<file path="src/rtl/pwm_capture.sv">
// pwm_capture: two-channel PWM decoder. It measures the high time of each
// PWM line and recovers the 6-bit duty value. A new value is reported once
// per completed period. A channel is flagged as lost when no rising edge is
// accepted within TIMEOUT_CYCLES.
// Optional build macro PWM_CAPTURE_FILTER_EN: adds a per-channel glitch
// filter of FILTER_CYCLES stable samples after the synchronizer.

module pwm_capture_ch #(
    parameter int unsigned STEP_CYCLES    = 100,
    parameter int unsigned TIMEOUT_CYCLES = 16384,
    parameter int unsigned FILTER_CYCLES  = 4
) (
    input  logic       clk,
    input  logic       reset,
    input  logic       pwm_in,
    output logic [5:0] duty_out,
    output logic       valid,
    output logic       lost
);

    localparam int unsigned SW = (STEP_CYCLES > 1) ? $clog2(STEP_CYCLES) : 1;
    localparam int unsigned TW = $clog2(TIMEOUT_CYCLES + 1);

    // Edge detection stays disarmed until every stage in front of the
    // delayed copy holds a real post-reset sample. Otherwise a line that is
    // already high when reset releases would look like a fresh rising edge.
`ifdef PWM_CAPTURE_FILTER_EN
    localparam logic [2:0] PRIME_DEPTH = 3'd4;
`else
    localparam logic [2:0] PRIME_DEPTH = 3'd3;
`endif

    typedef enum logic [1:0] {WAIT_RISE, HIGH, LOW} state_t;

    state_t          state, state_next;
    logic            sync_1, sync_2, line, line_d;
    logic [2:0]      prime_cnt;
    logic            primed, rise, fall;
    logic [SW-1:0]   step_cnt;
    logic [5:0]      units, units_inc, hold_units;
    logic [TW-1:0]   since_rise;
    logic            wrap, timeout_hit;
    logic            start_meas, capture, latch_hold, time_out;

    // Two-flop synchronizer, delayed copy for edge detect, and the arming counter
    always_ff @(posedge clk) begin
        if (reset) begin
            sync_1    <= 1'b0;
            sync_2    <= 1'b0;
            line_d    <= 1'b0;
            prime_cnt <= '0;
        end else begin
            sync_1 <= pwm_in;
            sync_2 <= sync_1;
            line_d <= line;
            if (!primed)
                prime_cnt <= prime_cnt + 3'd1;
        end
    end

    assign primed = (prime_cnt == PRIME_DEPTH);

`ifdef PWM_CAPTURE_FILTER_EN
    localparam int unsigned FW = $clog2(FILTER_CYCLES + 1);
    logic [FW-1:0] filt_cnt;

    // Glitch filter: follow the synchronized line only after it has differed for FILTER_CYCLES cycles
    always_ff @(posedge clk) begin
        if (reset) begin
            line     <= 1'b0;
            filt_cnt <= '0;
        end else if (!primed) begin
            line     <= sync_2;
            filt_cnt <= '0;
        end else if (sync_2 != line) begin
            if (filt_cnt == FW'(FILTER_CYCLES - 1)) begin
                line     <= sync_2;
                filt_cnt <= '0;
            end else begin
                filt_cnt <= filt_cnt + 1'b1;
            end
        end else begin
            filt_cnt <= '0;
        end
    end
`else
    assign line = sync_2;

    // FILTER_CYCLES shapes only the filtered build.
    if (FILTER_CYCLES == 0) begin : g_filter_unused
    end
`endif

    assign rise = primed & line & ~line_d;
    assign fall = primed & ~line & line_d;

    assign wrap        = (step_cnt == SW'(STEP_CYCLES - 1));
    assign units_inc   = (wrap && units != 6'd63) ? units + 6'd1 : units;
    assign timeout_hit = (since_rise == TW'(TIMEOUT_CYCLES));

    // State register
    always_ff @(posedge clk) begin
        if (reset)
            state <= WAIT_RISE;
        else
            state <= state_next;
    end

    // Next-state logic; in LOW a rising edge beats a coincident timeout
    always_comb begin
        state_next = state;
        case (state)
            WAIT_RISE: if (rise) state_next = HIGH;
            HIGH: begin
                if (timeout_hit)
                    state_next = WAIT_RISE;
                else if (fall)
                    state_next = LOW;
            end
            LOW: begin
                if (rise)
                    state_next = HIGH;
                else if (timeout_hit)
                    state_next = WAIT_RISE;
            end
            default: state_next = WAIT_RISE;
        endcase
    end

    // Datapath strobes derived from state and line events
    always_comb begin
        start_meas = 1'b0;
        capture    = 1'b0;
        latch_hold = 1'b0;
        time_out   = 1'b0;
        case (state)
            WAIT_RISE: start_meas = rise;
            HIGH: begin
                time_out   = timeout_hit;
                latch_hold = fall & ~timeout_hit;
            end
            LOW: begin
                capture    = rise;
                start_meas = rise;
                time_out   = timeout_hit & ~rise;
            end
            default: ;
        endcase
    end

    // Measurement counters and registered outputs
    always_ff @(posedge clk) begin
        if (reset) begin
            step_cnt   <= '0;
            units      <= '0;
            hold_units <= '0;
            since_rise <= '0;
            duty_out   <= '0;
            valid      <= 1'b0;
            lost       <= 1'b1;
        end else begin
            valid <= capture;

            if (start_meas) begin
                step_cnt <= '0;
                units    <= '0;
            end else if (state == HIGH) begin
                step_cnt <= wrap ? '0 : step_cnt + 1'b1;
                units    <= units_inc;
            end

            // The falling-edge cycle is itself a high cycle, so it is counted in.
            if (latch_hold)
                hold_units <= units_inc;

            if (start_meas || time_out)
                since_rise <= '0;
            else if (state != WAIT_RISE && !timeout_hit)
                since_rise <= since_rise + 1'b1;

            if (capture) begin
                duty_out <= hold_units;
                lost     <= 1'b0;
            end else if (time_out) begin
                duty_out <= {6{line}};
                lost     <= 1'b1;
            end
        end
    end

endmodule

module pwm_capture #(
    parameter int unsigned STEP_CYCLES    = 100,
    parameter int unsigned TIMEOUT_CYCLES = 16384,
    parameter int unsigned FILTER_CYCLES  = 4
) (
    input  logic       clk,
    input  logic       reset,
    input  logic       pwm_in_0,
    input  logic       pwm_in_1,
    output logic [5:0] duty_out_0,
    output logic [5:0] duty_out_1,
    output logic       valid_0,
    output logic       valid_1,
    output logic       lost_0,
    output logic       lost_1
);

    pwm_capture_ch #(
        .STEP_CYCLES    (STEP_CYCLES),
        .TIMEOUT_CYCLES (TIMEOUT_CYCLES),
        .FILTER_CYCLES  (FILTER_CYCLES)
    ) u_ch0 (
        .clk      (clk),
        .reset    (reset),
        .pwm_in   (pwm_in_0),
        .duty_out (duty_out_0),
        .valid    (valid_0),
        .lost     (lost_0)
    );

    pwm_capture_ch #(
        .STEP_CYCLES    (STEP_CYCLES),
        .TIMEOUT_CYCLES (TIMEOUT_CYCLES),
        .FILTER_CYCLES  (FILTER_CYCLES)
    ) u_ch1 (
        .clk      (clk),
        .reset    (reset),
        .pwm_in   (pwm_in_1),
        .duty_out (duty_out_1),
        .valid    (valid_1),
        .lost     (lost_1)
    );

endmodule

</file>
<file path="config.mk">
export PLATFORM = ihp-sg13g2
export DESIGN_NAME = pwm_capture
export DESIGN_NICKNAME = d
export VERILOG_FILES = /design/src/rtl/pwm_capture.sv
export SDC_FILE = /design/constraint.sdc
export NUM_CORES = 1
export LEC_CHECK = 0
export BUFFER_PORTS_ARGS = -buffer_cell sg13g2_buf_4
export CAP_MARGIN = 20
export CORE_ASPECT_RATIO = 0.8
export CORE_UTILIZATION = 33
export CTS_CLUSTER_DIAMETER = 80
export DETAILED_ROUTE_END_ITERATION = 7
export PLACE_DENSITY = 0.48
export SETUP_SLACK_MARGIN = 0.5
export SYNTH_ARGS = -nofsm -noshare
export SYNTH_HDL_FRONTEND = slang
export SYNTH_HIERARCHICAL = 1
export SYNTH_SLANG_ARGS = --single-unit
</file>
<file path="constraint.sdc">
create_clock -name clk -period 1.63 [get_ports clk]
set_input_delay 0.489 -clock clk [delete_from_list [all_inputs] [get_ports clk]]
set_output_delay 0.489 -clock clk [all_outputs]
set_load 0.01 [all_outputs]
</file>
**After elaboration in Yosys (flattened, before gate mapping)**

Index checks and enable logic that the tools add are counted.

- Equality and inequality tests: 18
- Reductions and logical operators: 22
- Bitwise gates (word level): 20
- Mux-type cells: 32
- $add $sub $neg: 8

Operators by type and width:

| cell | number |
|---|---|
| two-way mux 6 bit | 6 |
| adder 15 x 1 -> 15 bit, second input constant | 2 |
| equality test 15 bit, second input constant | 2 |
| two-way mux 2 bit | 10 |
| adder 7 x 1 -> 7 bit, second input constant | 2 |
| equality test 7 bit, second input constant | 2 |
| two-way mux 7 bit | 2 |
| adder 6 x 1 -> 6 bit, second input constant | 2 |
| bitwise AND 1 bit | 12 |
| inequality test 3 x 1 -> 1 bit, second input constant | 4 |
| inequality test 6 bit, second input constant | 2 |
| case mux 2 bit (3 select lines) | 2 |
| OR reduction 2 bit | 6 |
| two-way mux 1 bit | 10 |
| inverter 1 bit | 8 |
| nonzero test 2 bit | 4 |
| adder 3 x 1 -> 3 bit, second input constant | 2 |
| equality test 3 x 2 -> 1 bit, second input constant | 2 |
| AND reduction 3 bit | 2 |
| equality test 2 x 1 -> 1 bit, second input constant | 2 |
| equality test 2 bit, second input constant | 2 |
| logical AND 1 bit | 4 |
| zero test 2 bit | 2 |
| inequality test 2 x 1 -> 1 bit, second input constant | 2 |
| other kinds (3) | 6 |

- Word-level logic and storage cells: 124
- Bits in registers: 100

**Depth between registers and ports, before layout**

Gate-level depths: netlist of run 1.

- Depth after elaboration: 8
- Depth in mapped cells: 8
- Mapped depth without buffers: 6

**Hierarchy**

Netlist of run 1, hierarchy kept.

By module, submodules not included:

| module | area an instance (um^2) | times used | cells an instance |
|---|---|---|---|
| pwm_capture_ch (u_ch0) | 4646.6 | 1 | 273 |
| pwm_capture_ch (u_ch1) | 4621.2 | 1 | 273 |

**Worst setup path after synthesis of run 1**

OpenSTA, ideal clock, no wires.

- Path kind: register to register
- Start: register u_ch0.state[1]
- End: register u_ch0.since_rise[14]
- Required time: 1.510 ns
- Arrival: 1.123 ns
- Slack: 0.387 ns
- Path buffers: 1
- Cell stages (with the launch flop): 8
- Cell sequence: dfrbpq_1 buf_8 o21ai_1 nor4_2 and4_2 nand4_1 xor2_1 nor2_2

- Word-level cells in the longest chain between the ends: 5

RTL lines:

| item | line | source |
|---|---|---|
| start, declared | 35 | `state_t state, state_next;` |
| start signal, assigned | 106 | `state <= state_next;` |
| equality test 2 bit or zero test 2 bit (tied branches) | 136 | `case (state)` |
| OR reduction 2 bit (no source line) | n/a |  |
| two-way mux 1 bit | 136 |  |
| logical OR 1 bit | 176 | `if (start_meas \|\| time_out)` |
| OR reduction 2 bit (no source line) | n/a |  |
| end signal, assigned | 179 | `since_rise <= since_rise + 1'b1;` |
| end, declared | 41 | `logic [TW-1:0] since_rise;` |

Parallel ways exist; a longest one is shown, timed or not.
A chain may end at the register's enable or synchronous reset.

**Final worst setup path of run 1**

- Start: register u_ch1.since_rise[9]
- End: register u_ch1.since_rise[9]

- Word-level cells in the longest chain between the ends: 5

RTL lines:

| item | line | source |
|---|---|---|
| start, declared | 41 |  |
| start signal, assigned | 179 |  |
| equality test 15 bit | 99 | `assign timeout_hit = (since_rise == TW'(TIMEOUT_CYCLES));` |
| bitwise AND 1 bit | 145 | `time_out = timeout_hit & ~rise;` |
| case mux 1 bit (2 select lines) | 136 |  |
| logical OR 1 bit | 176 |  |
| OR reduction 2 bit (no source line) | n/a |  |

Parallel ways exist; a longest one is shown, timed or not.

==> results of run 1 <==
-- routing by layer --
layer	share of wire [%]	GRT usage (%)	wire length (um)	vias to the layer above
Metal4	0.80	0	130	0
Metal3	49	10.12	7969	33
Metal1	-	-	-	2369
Metal5	0	0	0	-
Metal2	50	11.66	8190	1872
-- what timing repair did --
| item | in CTS | in global routing |
|---|---|---|
| gates cloned | 0 | 0 |
| gates resized for setup | 82 | 64 |
| setup buffers | 71 | 36 |
| setup endpoints to repair | 82 | 83 |
| pin swaps | 63 | 45 |
-- cells by family (layout without fill, tap and decap cells) --
family	count (synthesis)	count (layout)	synth area share [%]
simple gates	287	287	28.00
xor+xnor	41	41	6.421
compound gates	74	74	8.260
flops	100	100	52.86
mux	8	8	1.566
other cells	2	100	0.1566
buf+inv	34	199	2.741
-- layout make-up --
class / count / area (um2) / share of cell area [%]
clock inverters: 12 / 65.32 / 0.5205
repair buffers: 153 / 1510 / 12.03
flip-flops and latches: 100 / 4977 / 39.66
inverters: 17 / 99.79 / 0.7951
clock buffers: 17 / 749.3 / 5.971
tie cells: 100 / 725.8 / 5.783
multi-input cells: 410 / 4424 / 35.25
-- through the flow --
stage | worst slack (ps) | total power, W | cell area [um2] | utilization, %
detailed placement | 165.5 | 0.003450 | 10330 | 37.54
CTS | 395.3 | 0.005754 | 12030 | 43.72
finish | 423.5 | 0.005707 | 12550 | 45.59
global placement | 125.0 | 0.003449 | 10330 | 37.54
floorplan | 412.4 | 0.003426 | 10020 | -
global route | 304.0 | 0.005881 | 12550 | 45.59
-- critical path, cell delays in order (launching register included) --
cell and delay [ps]:
dfrbpq_2 190, nor4_2 160, nand3_1 150, buf_1 100, nor2_2 80, a21o_1 120
a21o_2 160, buf_8 100, nor2_2 30
-- worst max path at each step --
stage          cells past startpoint  slack [ps]                start                   end
6_report                           8         420  u_ch1/since_rise[9]   u_ch1/since_rise[9]
5_1_grt                            7         300  u_ch1/since_rise[9]     u_ch1/duty_out[4]
4_1_cts                            6         400       u_ch0/state[1]  u_ch0/since_rise[14]
3_5_place_dp                       7         170   u_ch0/prime_cnt[0]   u_ch0/hold_units[1]
3_3_place_gp                       7         120   u_ch0/prime_cnt[0]   u_ch0/hold_units[1]
2_1_floorplan                      7         410       u_ch1/state[0]  u_ch1/since_rise[14]
-- power groups by stage --
stage,sequential (W),combinational [W],clock (W)
after floorplan,0.00337,0.0000589,0
after global placement,0.00337,0.0000803,0
after detailed placement,0.00337,0.0000808,0
after CTS,0.00334,0.000105,0.00231
after global routing,0.00334,0.000138,0.00240
final,0.00335,0.000122,0.00224
-- cell usage after synthesis, drive strengths merged --
library cell | count | area (um2)
buf | 17 | 161.5
a221oi | 13 | 188.7
nand3 | 30 | 272.2
xnor2 | 15 | 217.7
and3 | 12 | 152.4
nor2 | 71 | 522.5
or2 | 16 | 145.2
xor2 | 26 | 377.4
inv | 17 | 92.53
and4 | 5 | 76.20
nand2b | 23 | 208.7
nor2b | 14 | 130.6
a21o | 5 | 63.50
nand2 | 57 | 413.7
nand3b | 1 | 12.70
nor3 | 17 | 154.2
o21ai | 26 | 235.9
nand4 | 10 | 108.9
mux2 | 8 | 145.2
and2 | 15 | 136.1
tiehi | 2 | 14.52
a22oi | 3 | 32.55
dfrbpq | 100 | 4899
a21oi | 27 | 244.9
nor4 | 16 | 261.3
-- flip-flops by register name, summed over array words and instances (netlist names), 2 cells and up --
| register | count |
|---|---|
| u_ch0/since_rise | 15 |
| u_ch1/since_rise | 15 |
| u_ch0/step_cnt | 7 |
| u_ch1/step_cnt | 7 |
| u_ch0/duty_out | 6 |
| u_ch0/hold_units | 6 |
| u_ch0/units | 6 |
| u_ch1/duty_out | 6 |
| u_ch1/hold_units | 6 |
| u_ch1/units | 6 |
| u_ch0/prime_cnt | 3 |
| u_ch1/prime_cnt | 3 |
| u_ch0/state | 2 |
| u_ch1/state | 2 |
==> metrics.csv, run 1 <==
metric;value;unit
status;complete, but fails checks;
violated checks;fanout limit;
final weighted congestion in routability-driven placement;0.4416;
logic gate share of total power;2.1;%
H-tree depth;4;
Period minus WS final;1206;ps
TritonCTS buffer count;17;
setup_tns;0;ps
post-DP HPWL;10950;um
Final setup viols;0;
Hold Path Class;flip-flop to flip-flop;
Hold Crit Depth;1;
clock insertion delay at the later pin of the skew report;300;ps
vias in the first global route;4480;
RSZ-0062 raised after global routing;yes;
hold_ws;257.2;ps
Post-CTS Hold Fix Bufs;0;
antenna-violating nets left;0;
arrival time worst endpoint;1390;ps
Layout Skew;4.150;ps
Hold Crit Start;u_ch1/sync_1;
Chip Width;222.4;um
Least-Margin Pin Slew;235.8;ps
std cell rows;39;
root buf cell;buf_8;
WS Path Type;flip-flop to flip-flop;
fin crit share;74.02;%
most frequent cells in the layout;100 x tiehi, 95 x buf_1, 57 x dfrbpq_1;
relative slew slack;90.60;%
Seq pwr share;58.6;%
routed len/inst;20.13;um
syn avg cell area;16.97;um2
Remaining DRCs;0;
area grow syn2layout;35.41;%
Core ar.;27530;um2
io pins;20;
port bufs;19;
Sw Pwr;0.0008335;W
Crit. End Element;flip-flop;
CTS tree;built;
leak pwr;1002;nW
GRT Total Usage;5.424;%
DR pass1 iterations;4;
Cell variety after synth;31;
critical path data required time;1810;ps
Tapcells;0;
CTS Buffer Depth;2;
most common cell after layout, fill and taps aside;tiehi;
Synth Cell Area;9268;um2
Clock power frac;39.2;%
P per Cell Area;454.7;nW/um2
synthesized instance count;546;
maxcap violations;0;
Initial Util;33.67;%
Worst setup SP type;flip-flop;
fin cells;809;
Final nets;803;
Pins Over Slew Limit;0;
Max IR drop VDD;11120;uV
initial DRC count;149;
share of layout cells above drive strength 1;24.85;%
filler cell count;1651;
switching share of power;14.61;%
largest net degree at the start of global routing;17;
first-pass GRT wire length;26170;um
R2R Setup Slk;420;ps
Crit Path Max Fanout;4;
final hold violations;0;
Antenna Cells;0;
fmax;0.8289;GHz
Clock transition at path regs;30;ps
GRT overflow;0;
initial antenna violation count;0;
max-fanout violation count;1;
Yosys reg bits;100;
CTS Sinks;100;
Synth Warn #;5;
total number of vias;4274;
dpl cells;673;
WL final;16290;um
r2r endpoint;u_ch1/since_rise[9];
DIE AREA;41110;um2
r2r worst-path depth;8;
Worst Hold Endpoint;u_ch1/line;
register area share after synthesis;52.86;%
Die H;184.9;um
drt via density;5.283;
internal power;0.004873;W
FF-to-FF Start;u_ch1/since_rise[9];
No activity file was read; power rests on OpenSTA's default activity.
==> inputs of run 2 (changes only) <==
PLACE_DENSITY = 0.5   (was 0.48)
clock period = 1 ns   (was 1.63 ns; I/O delays follow)
==> run 2 against run 1 <==
The flow finishes with violations (fanout limit, setup timing). Maximum frequency grew 0.15%. Power increased by 66%. Register-to-register slack lost 630 ps. Die area unchanged. Clock power increased by 66%. First-iteration DRC count increased by 13%. Routed wire length up 3.6%. Critical path depth shrank 2. Via count up 5.6%.
==> metrics.csv, run 2 (same netlist as run 1, synthesis figures left out) <==
metric;value;unit;change
Critical Path Max Stage Delay;240;ps;was 190 ps
Final setup viols;89;;was 0
Period minus WS final;1205;ps;was 1206 ps
Antenna Cells;0;;unchanged
Pins Over Slew Limit;0;;unchanged
clock insertion delay at the later pin of the skew report;300;ps;about the same
first-pass GRT wire length;27320;um;was 26170 um
initial DRC count;168;;was 149
maxcap violations;0;;unchanged
TritonCTS buffer count;17;;unchanged
CTS Sinks;100;;unchanged
wire length on Metal2;8950;um;was 8190 um
std cell rows;39;;unchanged
Post-CTS Hold Fix Bufs;0;;unchanged
Layout Skew;4.566;ps;was 4.150 ps
fin crit share;120.5;%;was 74.02%
initial antenna violation count;0;;unchanged
Max IR drop VDD;20450;uV;was 11120 uV
post-DP HPWL;12340;um;was 10950 um
max-fanout violation count;1;;unchanged
io pins;20;;unchanged
largest net degree at the start of global routing;17;;unchanged
CTS Buffer Depth;2;;unchanged
dpl cells;818;;was 673
port bufs;19;;unchanged
arrival time worst endpoint;1390;ps;about the same
vias in the first global route;4710;;was 4480
Crit. End Element;flip-flop;;unchanged
final setup margin;-204.6;ps;was 423.5 ps
CTS tree;built;;unchanged
most used cell, CP;nand4_1;;was nor2_2
DIE AREA;41110;um2;unchanged
H-tree depth;4;;unchanged
leak pwr;948.1;nW;was 1002 nW
Metal3 wire len;7749;um;was 7969 um
Clock transition at path regs;30;ps;about the same
CP delay by family, top;simple AND/OR/NAND/NOR gates;;unchanged
Remaining DRCs;0;;unchanged
most frequent cells in the layout;159 x buf_1, 100 x tiehi, 59 x dfrbpq_1;;was 100 x tiehi, 95 x buf_1, 57 x dfrbpq_1
final hold violations;0;;unchanged
GRT overflow;0;;unchanged
Least-Margin Pin Slew;210.0;ps;was 235.8 ps
most common cell after layout, fill and taps aside;buf_1;;was tiehi
violated checks;fanout limit, setup timing;;was fanout limit
critical path data required time;1180;ps;was 1810 ps
Initial Util;33.67;%;unchanged
P per Cell Area;687.1;nW/um2;was 454.7 nW/um2
area grow syn2layout;48.69;%;was 35.41%
root buf cell;buf_8;;unchanged
relative slew slack;91.62;%;was 90.60%
hold_ws;148.1;ps;was 257.2 ps
slowest CP cell;and4_2;;was dfrbpq_2
antenna-violating nets left;0;;unchanged
Worst setup SP type;flip-flop;;unchanged
WL final;16870;um;was 16290 um
Final nets;892;;was 803
share of layout cells above drive strength 1;29.19;%;was 24.85%
fmax;0.8301;GHz;was 0.8289 GHz
Crit Path Max Fanout;5;;was 4
worst slack at placement;-209.4;ps;was 165.5 ps
total number of vias;4512;;was 4274
GRT Total Usage;5.670;%;was 5.424%
Hold Path Class;input pin to flip-flop;;was flip-flop to flip-flop
final instance area;13780;um2;was 12550 um2
Buf+Inv Stages, Crit Path;0;;was 2
Core ar.;27530;um2;unchanged
Power Total;0.009468;W;was 0.005707 W
final weighted congestion in routability-driven placement;0.4374;;was 0.4416
fin cells;901;;was 809
drt via density;5.008;;was 5.283
cells along the critical path;nand4_1 > nor4_2 > and4_2 > nand4_1 > xor2_1 > nor2_2;;was nor4_2 > nand3_1 > buf_1 > nor2_2 > a21o_1 > a21o_2 > buf_8 > nor2_2
Die H;184.9;um;unchanged
Largest regs;u_ch0/since_rise: 15 flops, u_ch1/since_rise: 15 flops;;unchanged
Tapcells;0;;unchanged
placed inst area;11810;um2;was 10330 um2
Chip Width;222.4;um;unchanged
routed wl Metal4;168;um;was 130 um
DR pass1 iterations;4;;unchanged
WS Path Type;flip-flop to flip-flop;;unchanged
routed len/inst;18.72;um;was 20.13 um
RSZ-0062 raised after global routing;yes;;unchanged
status;complete, but fails checks;;unchanged
[run 2: cell types whose count changed in the layout (fill, tap and decap cells not counted), sizes merged]
| cell | change |
|---|---|
| buf | +92 |
[run 2: timing repair]
item,in CTS,in global routing
gates resized for setup,103,43
pin swaps,63,19
endpoints found under the setup margin,116,114
setup buffers,28,23
[run 2: layer usage]
layer / track usage, % / part of all wire, % / up-vias
Metal3: 10.06 / 46 / 48
Metal5: 0 / 0 / -
Metal4: 0 / 1.0 / 0
Metal2: 12.85 / 53 / 1916
Metal1: - / - / 2548
[run 2: final timing paths]
path	startpoint	endpoint	slack [ps]	depth (start not counted)
worst min register to register	u_ch0/sync_1	u_ch0/line	260	1
worst max register to register	u_ch1/since_rise[4]	u_ch1/since_rise[14]	-200	6
worst max-delay path	u_ch1/since_rise[4]	u_ch1/since_rise[14]	-200	6
worst min-delay path	pwm_in_1	u_ch1/sync_1	150	2
[run 2: stage by stage]
| stage | util (%) | TNS, ps |
|---|---|---|
| 2_1_floorplan | - | -3783 |
| 3_3_place_gp | 42.92 | -12330 |
| 3_5_place_dp | 42.92 | -13310 |
| 4_1_cts | 48.65 | -10680 |
| 5_1_grt | 50.06 | -18610 |
| 6_report | 50.06 | -9054 |
[run 2: area by class of cell]
type                    count  area, um2
clock buffers              20      771.1
fillers                  1574      13750
repair buffers            242       2520
flip-flops and latches    100       4973
inverters                  17      161.5
clock inverters            12      65.32
tie cells                 100      725.8
multi-input cells         410       4563
[run 2: power by group]
group | switching (W) | internal (W)
Combinational | 0.000164 | 0.000144
Clock | 0.00125 | 0.00247
Sequential | 0.00000876 | 0.00544
[run 2: worst reg2reg max path: cells and delay by family, from the launching register on]
family / cells / stage delay, ps
DFF: 1 / 200
and+or+nand+nor: 5 / 740
xor gates and xnor gates: 1 / 140
==> inputs of run 3 (changes only) <==
PLACE_DENSITY = 0.48   (was 0.5)
clock period = 1.5 ns   (was 1 ns; I/O delays follow)
==> run 3 against run 2 <==
The run ends with fanout limit unresolved. First-iteration DRC count increased by 18%. Non-clock buffer count decreased by 30. Die area unchanged. Utilization decreased by 0.90 points. Via count increased by 0.69%. Final area decreased by 1.8%. Register-to-register slack improved by 440 ps. Critical endpoint is now u_ch0/since_rise[13]. Largest cell class unchanged. Highest routed layer is now Metal5.
==> metrics.csv, run 3 (same netlist as run 1, synthesis figures left out) <==
metric;value;unit;change
Antenna Cells;0;;unchanged
Crit Path Max Fanout;4;;was 5
Clock transition at path regs;30;ps;about the same
Final nets;862;;was 892
first-pass GRT wire length;27920;um;was 27320 um
Crit. End Element;flip-flop;;unchanged
max-fanout violation count;1;;unchanged
final weighted congestion in routability-driven placement;0.4420;;was 0.4374
most frequent cells in the layout;132 x buf_1, 100 x tiehi, 57 x dfrbpq_2;;was 159 x buf_1, 100 x tiehi, 59 x dfrbpq_1
total number of vias;4543;;was 4512
Max IR drop VDD;6880;uV;was 20450 uV
dpl cells;678;;was 818
leak pwr;951.3;nW;was 948.1 nW
Largest regs;u_ch0/since_rise: 15 flops, u_ch1/since_rise: 15 flops;;unchanged
CTS Buffer Depth;2;;unchanged
RSZ-0062 raised after global routing;yes;;unchanged
Tapcells;0;;unchanged
setup_tns;0;ps;was -9054 ps
P per Cell Area;463.5;nW/um2;was 687.1 nW/um2
Post-CTS Hold Fix Bufs;0;;unchanged
fmax;0.7926;GHz;was 0.8301 GHz
Metal2 GRT Util;13.28;%;was 12.85%
final hold violations;0;;unchanged
largest net degree at the start of global routing;17;;unchanged
cells along the critical path;nand4_1 > nor4_2 > and4_2 > buf_1 > nand3_1 > xor2_1 > nor2_2;;was nand4_1 > nor4_2 > and4_2 > nand4_1 > xor2_1 > nor2_2
clock insertion delay at the later pin of the skew report;310;ps;was 300 ps
Hold Path Class;flip-flop to flip-flop;;was input pin to flip-flop
Period minus WS final;1262;ps;was 1205 ps
grt Metal3 use;10.29;%;was 10.06%
Worst setup SP type;flip-flop;;unchanged
DIE AREA;41110;um2;unchanged
vias in the first global route;4635;;was 4710
Chip Width;222.4;um;unchanged
initial DRC count;198;;was 168
busiest grt layer;Metal2;;unchanged
Final setup viols;0;;was 89
switching share of power;14.94;%;was 14.97%
status;complete, but fails checks;;unchanged
Die H;184.9;um;unchanged
fin crit share;84.11;%;was 120.5%
fin cells;871;;was 901
Layout Skew;8.315;ps;was 4.566 ps
slowest CP cell;and4_2;;unchanged
H-tree depth;4;;unchanged
WS Path Type;flip-flop to flip-flop;;unchanged
root buf cell;buf_8;;unchanged
routed len/inst;20.62;um;was 18.72 um
critical path data required time;1690;ps;was 1180 ps
logic gate share of total power;2.5;%;was 3.3%
relative slew slack;87.70;%;was 91.62%
std cell rows;39;;unchanged
Clock power frac;39.6;%;was 39.2%
Sw Pwr;0.0009372;W;was 0.001418 W
final core occ;49.17;%;was 50.06%
most common cell after layout, fill and taps aside;buf_1;;unchanged
internal power;0.005334;W;was 0.008050 W
Initial Util;33.67;%;unchanged
final setup margin;238.4;ps;was -204.6 ps
violated checks;fanout limit;;was fanout limit, setup timing
CTS Sinks;100;;unchanged
CTS tree;built;;unchanged
Pins Over Slew Limit;0;;unchanged
DR pass1 iterations;4;;unchanged
initial antenna violation count;0;;unchanged
arrival time worst endpoint;1450;ps;was 1390 ps
drt via density;5.216;;was 5.008
TritonCTS buffer count;17;;unchanged
post-DP HPWL;11300;um;was 12340 um
Core ar.;27530;um2;unchanged
GR Layer Usage Metal4;0.05337;%;was 0%
WL final;17960;um;was 16870 um
GRT Total Usage;5.843;%;was 5.670%
Least-Margin Pin Slew;308.5;ps;was 210.0 ps
area grow syn2layout;46.03;%;was 48.69%
io pins;20;;unchanged
Critical Path Max Stage Delay;250;ps;was 240 ps
antenna-violating nets left;0;;unchanged
Seq pwr share;58.0;%;was 57.6%
GRT overflow;0;;unchanged
Remaining DRCs;0;;unchanged
maxcap violations;0;;unchanged
share of layout cells above drive strength 1;32.26;%;was 29.19%
port bufs;19;;unchanged
hold_ws;260.1;ps;was 148.1 ps
worst slack at placement;105.9;ps;was -209.4 ps
R2R Setup Slk;240;ps;was -200 ps
[run 3: worst paths after layout]
kind,from,to,cells after the start
worst max-delay path,u_ch0/since_rise[3],u_ch0/since_rise[13],7
worst min-delay path,u_ch0/sync_1,u_ch0/line,1
worst max register to register,u_ch0/since_rise[3],u_ch0/since_rise[13],7
worst min register to register,u_ch0/sync_1,u_ch0/line,1
[run 3: layout make-up]
class | instances | area, um2
Multi-Input combinational cell | 410 | 4576
Sequential cell | 100 | 5002
Inverter | 17 | 112.5
Fill cell | 1638 | 13990
Clock inverter | 12 | 65.32
Timing Repair Buffer | 212 | 2281
Clock buffer | 20 | 771.1
Tie cell | 100 | 725.8
[run 3: per-layer routing]
layer   vias up  wire, um
Metal4        2       268
Metal2     1986      9408
Metal5        -        15
Metal1     2487         -
Metal3       68      8270
[run 3: what timing repair did]
| action | CTS | global route |
|---|---|---|
| gates resized for setup | 134 | 86 |
| endpoints found under the setup margin | 103 | 104 |
| setup buffers | 122 | 39 |
| pin swaps | 73 | 70 |
[run 3: per-stage QoR]
step                      cell area (um2)  total power, W
after global placement              10480        0.003757
final                               13530        0.006272
after global routing                13530        0.006451
after detailed placement            10480        0.003757
after floorplan                     10170        0.003735
after CTS                           12900        0.006312
[run 3: worst max-delay path, delay by kind of cell, from the launching register on]
kind | cells | cell delay (ps)
XOR/XNOR | 1 | 120
buffers and inverters | 1 | 90
flip-flops | 1 | 190
AND/OR/NAND/NOR | 5 | 740
[run 3: power groups by stage]
stage / Combinational, W / Sequential (W) / Clock, W
after global placement: 0.0000913 / 0.00367 / 0
after CTS: 0.000134 / 0.00364 / 0.00254
after detailed placement: 0.0000918 / 0.00367 / 0
after floorplan: 0.0000725 / 0.00366 / 0
final: 0.000154 / 0.00364 / 0.00248
after global routing: 0.000172 / 0.00363 / 0.00264
